--- config.mk ---
export PLATFORM = ihp-sg13g2
export DESIGN_NAME = csr_trap_ctrl
export DESIGN_NICKNAME = d
export VERILOG_FILES = /design/src/rtl/csr_trap_ctrl.sv
export SDC_FILE = /design/constraint.sdc
export NUM_CORES = 1
export LEC_CHECK = 0
export BUFFER_PORTS_ARGS = -buffer_cell sg13g2_buf_2
export CAP_MARGIN = 20
export CORE_UTILIZATION = 45
export CTS_CLUSTER_DIAMETER = 200
export DETAILED_ROUTE_END_ITERATION = 16
export PLACE_DENSITY = 0.72
export SYNTH_ARGS = -nofsm -noshare
export SYNTH_HDL_FRONTEND = slang
export SYNTH_SLANG_ARGS = --single-unit
--- constraint.sdc ---
create_clock -name clk -period 1.5 [get_ports clk]
set_clock_uncertainty 0.15 [all_clocks]
set_input_delay 0.15 -clock clk [delete_from_list [all_inputs] [get_ports clk]]
set_output_delay 0.15 -clock clk [all_outputs]
set_load 0.1 [all_outputs]
--- src/rtl/csr_trap_ctrl.sv ---
// csr_trap_ctrl: sequences one decoded system instruction (CSRRW/S/C, ECALL, MRET)
// into read-modify-write or trap/return strobes on the machine-mode CSR file bus.
// Optional build macro: CSR_TRAP_ILLEGAL_EN (traps undefined ops and CSRRx to
// unimplemented addresses with mcause=2 instead of a no-op / normal access).
module csr_trap_ctrl #(
  parameter int unsigned     XLEN        = 64,
  parameter logic [XLEN-1:0] ECALL_CAUSE = XLEN'(11)
) (
  input  logic            clk,
  input  logic            rst,
  input  logic            req_valid,
  output logic            req_ready,
  input  logic [2:0]      req_op,
  input  logic            req_use_imm,
  input  logic [4:0]      req_zimm,
  input  logic            req_src_zero,
  input  logic [XLEN-1:0] req_rs1_data,
  input  logic [11:0]     req_csr_addr,
  input  logic [XLEN-1:0] req_pc,
  output logic            resp_valid,
  input  logic            resp_ready,
  output logic [XLEN-1:0] resp_rd_data,
  output logic            redirect_valid,
  output logic [XLEN-1:0] redirect_pc,
  output logic [3:0]      csr_ctl,
  output logic [11:0]     csr_addr,
  output logic [XLEN-1:0] mcause_value,
  output logic [XLEN-1:0] write_csr_data,
  input  logic [XLEN-1:0] read_csr_data
);

  localparam logic [2:0] OP_CSRRW = 3'b000;
  localparam logic [2:0] OP_CSRRS = 3'b001;
  localparam logic [2:0] OP_CSRRC = 3'b010;
  localparam logic [2:0] OP_ECALL = 3'b011;
  localparam logic [2:0] OP_MRET  = 3'b100;

  typedef enum logic [2:0] {
    S_IDLE,
    S_RD,
    S_WR,
    S_TRAP,
    S_RET,
    S_RESP
  } state_e;

  state_e          state_q, state_d;
  logic [2:0]      op_q, op_d;
  logic            use_imm_q, use_imm_d;
  logic [4:0]      zimm_q, zimm_d;
  logic            src_zero_q, src_zero_d;
  logic [XLEN-1:0] rs1_q, rs1_d;
  logic [11:0]     addr_q, addr_d;
  logic [XLEN-1:0] pc_q, pc_d;
  logic [XLEN-1:0] rd_data_q, rd_data_d;
  logic [XLEN-1:0] new_q, new_d;
  logic [XLEN-1:0] redir_q, redir_d;
  logic            redir_vld_q, redir_vld_d;
  logic            illegal_q, illegal_d;

  logic [XLEN-1:0] opnd;
  logic            addr_ok;

  // Operand select for the read-modify-write, from the latched request.
  always_comb begin
    opnd = use_imm_q ? {{(XLEN-5){1'b0}}, zimm_q} : rs1_q;
  end

  // Implemented-address check used only when illegal trapping is built in.
  always_comb begin
`ifdef CSR_TRAP_ILLEGAL_EN
    addr_ok = (req_csr_addr == 12'h300) || (req_csr_addr == 12'h305) ||
              (req_csr_addr == 12'h341) || (req_csr_addr == 12'h342);
`else
    addr_ok = 1'b1;
`endif
  end

  // State register and captured request/result fields.
  always_ff @(posedge clk) begin
    if (!rst) begin
      state_q     <= S_IDLE;
      op_q        <= '0;
      use_imm_q   <= 1'b0;
      zimm_q      <= '0;
      src_zero_q  <= 1'b0;
      rs1_q       <= '0;
      addr_q      <= '0;
      pc_q        <= '0;
      rd_data_q   <= '0;
      new_q       <= '0;
      redir_q     <= '0;
      redir_vld_q <= 1'b0;
      illegal_q   <= 1'b0;
    end else begin
      state_q     <= state_d;
      op_q        <= op_d;
      use_imm_q   <= use_imm_d;
      zimm_q      <= zimm_d;
      src_zero_q  <= src_zero_d;
      rs1_q       <= rs1_d;
      addr_q      <= addr_d;
      pc_q        <= pc_d;
      rd_data_q   <= rd_data_d;
      new_q       <= new_d;
      redir_q     <= redir_d;
      redir_vld_q <= redir_vld_d;
      illegal_q   <= illegal_d;
    end
  end

  // Next-state logic and capture of request, old CSR value and redirect target.
  always_comb begin
    state_d     = state_q;
    op_d        = op_q;
    use_imm_d   = use_imm_q;
    zimm_d      = zimm_q;
    src_zero_d  = src_zero_q;
    rs1_d       = rs1_q;
    addr_d      = addr_q;
    pc_d        = pc_q;
    rd_data_d   = rd_data_q;
    new_d       = new_q;
    redir_d     = redir_q;
    redir_vld_d = redir_vld_q;
    illegal_d   = illegal_q;
    unique case (state_q)
      S_IDLE: begin
        if (req_valid) begin
          op_d        = req_op;
          use_imm_d   = req_use_imm;
          zimm_d      = req_zimm;
          src_zero_d  = req_src_zero;
          rs1_d       = req_rs1_data;
          addr_d      = req_csr_addr;
          pc_d        = req_pc;
          rd_data_d   = '0;
          new_d       = '0;
          redir_d     = '0;
          redir_vld_d = 1'b0;
          illegal_d   = 1'b0;
          case (req_op)
            OP_CSRRW, OP_CSRRS, OP_CSRRC: begin
              if (addr_ok) begin
                state_d = S_RD;
              end else begin
                state_d     = S_TRAP;
                illegal_d   = 1'b1;
                redir_vld_d = 1'b1;
              end
            end
            OP_ECALL: begin
              state_d     = S_TRAP;
              redir_vld_d = 1'b1;
            end
            OP_MRET: begin
              state_d     = S_RET;
              redir_vld_d = 1'b1;
            end
            default: begin
`ifdef CSR_TRAP_ILLEGAL_EN
              state_d     = S_TRAP;
              illegal_d   = 1'b1;
              redir_vld_d = 1'b1;
`else
              state_d = S_RESP;
`endif
            end
          endcase
        end
      end
      S_RD: begin
        rd_data_d = read_csr_data;
        case (op_q)
          OP_CSRRS: new_d = read_csr_data | opnd;
          OP_CSRRC: new_d = read_csr_data & ~opnd;
          default:  new_d = opnd;
        endcase
        state_d = S_WR;
      end
      S_WR: state_d = S_RESP;
      S_TRAP: begin
        redir_d = read_csr_data;
        state_d = S_RESP;
      end
      S_RET: begin
        redir_d = read_csr_data;
        state_d = S_RESP;
      end
      S_RESP: begin
        if (resp_ready) state_d = S_IDLE;
      end
      default: state_d = S_IDLE;
    endcase
  end

  // Bus strobes and response outputs; strobes are forced off while reset is low
  // because the state register still holds the abandoned state in that cycle.
  always_comb begin
    req_ready      = 1'b0;
    resp_valid     = 1'b0;
    redirect_valid = 1'b0;
    csr_ctl        = 4'b0000;
    csr_addr       = '0;
    mcause_value   = '0;
    write_csr_data = '0;
    resp_rd_data   = rd_data_q;
    redirect_pc    = redir_q;
    unique case (state_q)
      S_IDLE: req_ready = 1'b1;
      S_RD: begin
        csr_ctl  = 4'b0100;
        csr_addr = addr_q;
      end
      S_WR: begin
        csr_addr       = addr_q;
        write_csr_data = new_q;
        if (op_q == OP_CSRRW || !src_zero_q) csr_ctl = 4'b1000;
      end
      S_TRAP: begin
        csr_ctl        = 4'b0010;
        write_csr_data = pc_q;
        mcause_value   = illegal_q ? XLEN'(2) : ECALL_CAUSE;
      end
      S_RET: csr_ctl = 4'b0001;
      S_RESP: begin
        resp_valid     = 1'b1;
        redirect_valid = redir_vld_q;
      end
      default: ;
    endcase
    if (!rst) begin
      csr_ctl        = 4'b0000;
      mcause_value   = '0;
      write_csr_data = '0;
    end
  end

endmodule

# Word-level counts from Yosys, hierarchy flattened
# Cells that the tools add are included.
# op_classes
n_eq_ne,13
muxes,22
n_bitwise,3
n_reduce_logical,16
# op_table
op,count
case mux 64 bit (2 select lines),5
2-to-1 mux 64 bit,4
bitwise AND 64 bit,1
NOT 64 bit,1
OR 64 bit,1
case mux 4 bit (4 select lines),1
equality test 3 x 2 -> 1 bit (second input constant),5
2-to-1 mux 12 bit,1
2-to-1 mux 4 bit,3
case mux 3 bit (4 select lines),1
equality test 3 x 1 -> 1 bit (second input constant),3
equality test 3 bit (second input constant),3
zero test 3 bit,3
case mux 3 bit (3 select lines),1
AND reduction 2 bit,4
2-to-1 mux 3 bit,2
OR reduction 2 bit,3
OR reduction 3 bit,2
2-to-1 mux 1 bit,4
inequality test 2 bit (second input constant),2
nonzero test 2 bit,2
zero test 1 bit,1
logical OR 1 bit,1
# word_totals
ff_bits,346
output_inout_bits,275
wordCells,66

# Logic depth before layout (Yosys ltp)
# Gate-level depths: netlist of the first run.
# logic_depth
ltp_word,5
depth_mapped,8
depth_no_buf,5

# Worst setup path before layout of the first run
# No wires, ideal clock.
# synth_path
kind,register -> register
start,register state_q[0]
end,register rs1_q[23]
setup_time_ps,117
arrival_ps,1474
slack_ps,-241
stages_incl_launch_ff,9
synth_period_minus_slack_ps,1741
cell_sequence,dfrbpq_1 > buf_8 > nor3_2 > nand2_2 > buf_4 > buf_16 > buf_8 > mux2_1 > and2_1
# synth_via
elab_chain_cells,2
# synth_lines
item,line,source
"start, declared",47,"state_e state_q, state_d;"
"start signal, assigned",96,state_q <= state_d;
zero test 3 bit,127,unique case (state_q)
AND reduction 2 bit (no source line),n/a,
"end signal, assigned",101,rs1_q <= rs1_d;
"end, declared",52,"logic [XLEN-1:0] rs1_q, rs1_d;"
# Every way passes these cells.
# A chain may end at the register's enable or synchronous reset.

# Worst setup path in the final report of the first run
# layout_path
start,register state_q[2]
end,output port write_csr_data[3]
# layout_via
elab_chain_cells,3
# layout_lines
item,line,source
equality test 3 x 2 -> 1 bit,209,unique case (state_q)
case mux 64 bit (2 select lines) *,209,
2-to-1 mux 64 bit *,232,if (!rst) begin
"end, declared",28,"output logic [XLEN-1:0] write_csr_data,"
# Every way passes the cells marked *; elsewhere a longest branch is shown, timed or not.

==> flow_summary.yaml, run 1 <==
status:
  status: "finished with violations"
  violations: "setup timing"
critical_path:
  r2r_end: "redirect_pc[16]"
  ff2ff_setup_slack_ns: -0.02
  rr_startpoint: "state_q[2]"
  crit_fanout: 8
  path_class: "reg -> out"
  r2r_cells: 11
  start_kind: "flop"
  end_kind: "output pin"
  worst_ep_arrival_time_ns: 1.35
  worstPathRequired_ns: 1.20
routing:
  drc: 0
  routed_wl_um: 91500
  vias: 16247
  ant_nets: 0
  drt-initial-drc-count: 972
  drt-wirelength-per-cell_um: 32.3
  dr.pass1.iters: 5
  viasPerCell: 5.74
floorplan:
  fp.dieH_um: 294
  die_x_um: 294
  start_util: 0.454
  num_rows: 68
  tapCellCount: 0
  die_area_um2: 86400
  core-area_um2: 66500
  ios: 493
logic_synthesis:
  ys_seq_area_frac: 0.562
  ys_top_cells_by_area: "dfrbpq_1, mux2_1, a22oi_1, and2_1, buf_1"
  yosysUniqueCellTypes: 29
  synth_top_cell_by_area: "dfrbpq_1"
  synth_warnings: 1
  synth.avg_cell_area_um2: 18.5
  synth_top_area_frac: 0.562
  synth-seq-cells: 346
  syn_inst: 1635
  syn_area_um2: 30200
timing:
  fin_crit_ns: 1.65
  tightestPinTransition_ns: 0.264
  clock.fmax_mhz: 605
  setup_viol: 82
  rsz0062_at_grt: "true"
  fin_crit_sh: 1.10
  setup_ws_ns: -0.153
  hold_viol: 0
  drv_fanout: 0
  drv_slew: 0
  maxSlewHeadroom: 0.895
min_path:
  min_from: "req_valid"
  min_to: "op_q[0]"
  hp-class: "in -> reg"
  hold_depth: 4
global_routing:
  grt_pass1_wl_um: 130000
  grt_usage: 0.131
  overflow: 0
  grt_antenna_before_repair: 0
  grt_pass1_vias: 16392
  grt_max_degree: 9
clock_network:
  htree_levels: 3
  cts_root_buf: "buf_8"
  clockBufferDepth: 3
  clock_sinks: 346
  numCtsBuffers: 53
  clock_latency_ns: 0.33
  cts_tree: "built"
  cts.clk_slew.worst_paths_ns: 0.03
place:
  dp.cells: 2517
  portBuffers: 431
  dpl.hpwl_um: 65000
  routabilityCongestion: 0.592
  placed_cell_area_um2: 40000
power:
  seqPwrFrac: 0.510
  ir_worst_vdd_mv: 7.90
  p_leak_nw: 1710
  power_per_cell_area_nw_per_um2: 564
  netSwitchingPower_mw: 6.14
  combPwrFrac: 0.193
  swShare: 0.228
  p_int_mw: 20.7
  p_clk_frac: 0.296
cells_and_area:
  final_cell_mix: "buf_2, tiehi, dfrbpq_1"
  instances_no_fill: 2829
  final_nets: 3044
  final_common_cell: "buf_2"
  drive_gt1_frac: 0.255
  area_growth_syn_to_layout_pct: 57.9
  antenna_cells: 0
  final_area_um2: 47700
flow_run:
  max_cap_violations: 0
[routing by layer]
metal | global-route usage | routed length [um] | vias to the layer above
Metal3 | 0.192 | 36400 | 688
Metal1 | - | - | 7863
Metal4 | 0.00577 | 5070 | 8
Metal5 | 0 | 24 | -
Metal2 | 0.342 | 50000 | 7688
[cell families after synthesis]
| kind of cell | share of synthesized area |
|---|---|
| AOI/OAI and AO/OA | 0.134 |
| other | 0.000481 |
| muxes | 0.0890 |
| and+or+nand+nor | 0.133 |
| buffers and inverters | 0.0807 |
| xor gates and xnor gates | 0.000962 |
| DFF | 0.562 |
[flip-flops by register name, indices dropped and copies added, names as in the netlist]
signal        flops
pc_q             64
rs1_q            64
addr_q           12
redirect_pc      64
state_q           3
resp_rd_data     64
op_q              3
zimm_q            5
redir_vld_q       1
use_imm_q         1
new_q            64
src_zero_q        1
[through the flow]
stage	hold slack [ns]	total power, mW	TNS [ns]	utilization	worst slack, ns
floorplan	0.109	16.9	-41.89	-	-0.241
global placement	0.126	18.0	0	0.602	0.0691
detailed placement	0.129	18.1	0	0.602	0.0405
CTS	0.00467	26.5	-4.12	0.705	-0.100
global route	0.0222	27.5	-17.52	0.717	-0.271
finish	0.0356	26.9	-5.55	0.717	-0.153
[final cells by class]
class / instances / area [um2]
Fill cell: 2657 / 18800
Sequential cell: 346 / 17000
Timing Repair Buffer: 936 / 14000
Multi-Input combinational cell: 1014 / 10800
Tie cell: 407 / 2950
Clock buffer: 58 / 2430
Inverter: 68 / 492
[power by group through the flow]
| stage | Clock [mW] | Sequential (mW) | Combinational (mW) |
|---|---|---|---|
| 2_1_floorplan | 0 | 14.5 | 2.41 |
| 4_1_cts | 7.94 | 13.7 | 4.82 |
| 3_5_place_dp | 0 | 13.8 | 4.34 |
| 6_report | 7.96 | 13.7 | 5.20 |
| 3_3_place_gp | 0 | 13.8 | 4.27 |
| 5_1_grt | 8.32 | 13.8 | 5.47 |
[worst max-delay path, stage by stage, from the launching register on]
cell      delay (ns)
dfrbpq_2        0.20
nand2b_2        0.13
nor2_2          0.11
buf_8           0.13
buf_1           0.10
buf_8           0.09
a22oi_1         0.10
inv_2           0.07
buf_16          0.10
[synth_stat cells (all sizes together)]
cell type,count
tielo,1
nor3,4
tiehi,1
a21o,59
xnor2,2
nand3b,6
inv,68
nand2b,4
a21oi,77
nand3,73
a22oi,188
and2,168
dfrbpq,346
nand4,5
nand2,138
nor2b,3
and3,2
or2,3
o21ai,59
nor2,73
buf,205
mux2,148
a221oi,2
[how the worst max path moves through the flow]
stage	start	endpoint	slack, ns	cells after the start
global route	state_q[2]	write_csr_data[22]	-0.27	8
detailed placement	state_q[2]	redirect_pc[32]	0.04	7
CTS	state_q[0]	write_csr_data[50]	-0.10	8
floorplan	state_q[0]	rs1_q[23]	-0.24	8
finish	state_q[2]	write_csr_data[3]	-0.15	8
global placement	state_q[2]	resp_rd_data[54]	0.07	8
[repair_timing]
item                                    CTS  global route
pin swaps                                45            35
setup buffers                            15            29
endpoints found under the hold margin   346             0
endpoints found under the setup margin   84           229
hold buffers                            216             0
gates resized for setup                 150           100
Power figures use the tool's default switching activity.
==> run 2, diff against run 1 <==
--- a/config.mk
+++ b/config.mk
@@ -10,6 +10,7 @@
 export CORE_UTILIZATION = 45
 export CTS_CLUSTER_DIAMETER = 200
 export DETAILED_ROUTE_END_ITERATION = 16
+export MAX_ROUTING_LAYER = Metal4
 export PLACE_DENSITY = 0.72
 export SYNTH_ARGS = -nofsm -noshare
 export SYNTH_HDL_FRONTEND = slang
==> flow_summary.yaml, run 2 (synthesis gave the netlist of run 1 again) <==
status:
  status: "finished with violations"
  violations: "setup timing"
global_routing:
  overflow: 0
  grt_antenna_before_repair: 0
  grt_usage: 0.181
  grt_max_degree: 9
  grt_pass1_wl_um: 130000
  grt_pass1_vias: 16504
floorplan:
  tapCellCount: 0
  start_util: 0.454
  num_rows: 68
  die_x_um: 294
  ios: 493
  fp.dieH_um: 294
  die_area_um2: 86400
  core-area_um2: 66500
cells_and_area:
  final_common_cell: "buf_2"
  area_growth_syn_to_layout_pct: 58.2
  final_cell_mix: "buf_2, tiehi, dfrbpq_1"
  fill_cells: 2645
  drive_gt1_frac: 0.256
  antenna_cells: 0
  final_nets: 3044
  instances_no_fill: 2829
critical_path:
  worst_ep_arrival_time_ns: 1.37
  crit_fanout: 8
  start_kind: "flop"
  r2r_end: "pc_q[16]"
  worstPathRequired_ns: 1.20
  rr_startpoint: "state_q[0]"
  end_kind: "output pin"
  path_class: "reg -> out"
  r2r_cells: 10
  ff2ff_setup_slack_ns: -0.02
place:
  portBuffers: 431
  dp.cells: 2517
  routabilityCongestion: 0.744
  dpl.hpwl_um: 65000
  dp_slack_ns: 0.0405
clock_network:
  cts_tree: "built"
  cts.clk_slew.worst_paths_ns: 0.03
  htree_levels: 3
  cts_root_buf: "buf_8"
  numCtsBuffers: 53
  clock_latency_ns: 0.32
  clock_sinks: 346
  clockBufferDepth: 3
min_path:
  min_from: "req_valid"
  min_to: "op_q[0]"
  hp-class: "in -> reg"
  hold_depth: 4
timing:
  rsz0062_at_grt: "true"
  maxSlewHeadroom: 0.897
  fin_crit_ns: 1.67
  drv_slew: 0
  tightestPinTransition_ns: 0.258
  hold_viol: 0
  fin_crit_sh: 1.11
  setup_viol: 83
  clock.fmax_mhz: 600
  drv_fanout: 0
  setup_ws_ns: -0.168
power:
  ir_worst_vdd_mv: 7.85
  p_leak_nw: 1710
  power_per_cell_area_nw_per_um2: 562
routing:
  routed_wl_um: 90900
  vias: 16194
  drt-initial-drc-count: 1002
  dr.pass1.iters: 5
  drt-wirelength-per-cell_um: 32.1
  viasPerCell: 5.72
  ant_nets: 0
  drc: 0
flow_run:
  max_cap_violations: 0
run 2: cell types whose count changed in the layout (fill, tap and decap cells not counted):
cell	delta
buf_2	-7
buf_4	+6
buf_8	+3
buf_1	-2
a21oi_1	-1
a21oi_2	+1
run 2: final cells by class:
class                           instances  area, um2  area share
Sequential cell                       346      17000       0.355
Timing Repair Buffer                  936      14100       0.294
Multi-Input combinational cell       1014      10900       0.227
Tie cell                              407       2950      0.0619
Inverter                               68        492      0.0103
Clock buffer                           58       2430      0.0510
run 2: critical path, stage by stage, from the launching register on:
cell,delay (ns)
dfrbpq_2,0.19
nand2b_2,0.12
nor2_2,0.11
buf_8,0.13
buf_1,0.11
buf_8,0.10
a22oi_1,0.09
inv_2,0.08
buf_16,0.10
run 2: report_power, final:
group | total (mW) | internal, mW | switching [mW]
Sequential | 13.7 | 13.4 | 0.301
Clock | 7.93 | 5.16 | 2.77
Combinational | 5.19 | 2.16 | 3.03
Total | 26.8 | 20.7 | 6.11
run 2: per-stage QoR:
step | cell area [um2] | hold WS [ns] | util | TNS (ns) | total power, mW
2_1_floorplan | 33100 | 0.109 | - | -41.89 | 16.9
3_3_place_gp | 40000 | 0.126 | 0.602 | 0 | 18.0
3_5_place_dp | 40000 | 0.129 | 0.602 | 0 | 18.1
4_1_cts | 46900 | 0.00467 | 0.705 | -4.12 | 26.5
5_1_grt | 47700 | 0.0238 | 0.718 | -17.50 | 27.5
6_report | 47700 | 0.0458 | 0.718 | -4.73 | 26.8
run 2: timing repair:
action | CTS | global route
pin swaps | 45 | 52
endpoints found under the setup margin | 84 | 228
gates resized for setup | 150 | 110
setup buffers | 15 | 30
hold endpoints to repair | 346 | 0
hold buffers | 216 | 0
run 2: metal layers:
layer | part of all wire | vias to the layer above | GRT usage | routed length (um)
Metal5 | 0 | - | - | 0
Metal3 | 0.40 | 707 | 0.192 | 36400
Metal1 | - | 7861 | - | -
Metal4 | 0.061 | 0 | 0.00558 | 5570
Metal2 | 0.54 | 7626 | 0.342 | 49000
run 2: worst max path at each step:
| stage | start | endpoint | slack [ns] | cells past startpoint |
|---|---|---|---|---|
| after floorplan | state_q[0] | rs1_q[23] | -0.24 | 8 |
| after global placement | state_q[2] | resp_rd_data[54] | 0.07 | 8 |
| after detailed placement | state_q[2] | redirect_pc[32] | 0.04 | 7 |
| after CTS | state_q[0] | write_csr_data[50] | -0.10 | 8 |
| after global routing | state_q[2] | write_csr_data[22] | -0.28 | 8 |
| final | state_q[2] | write_csr_data[7] | -0.17 | 8 |
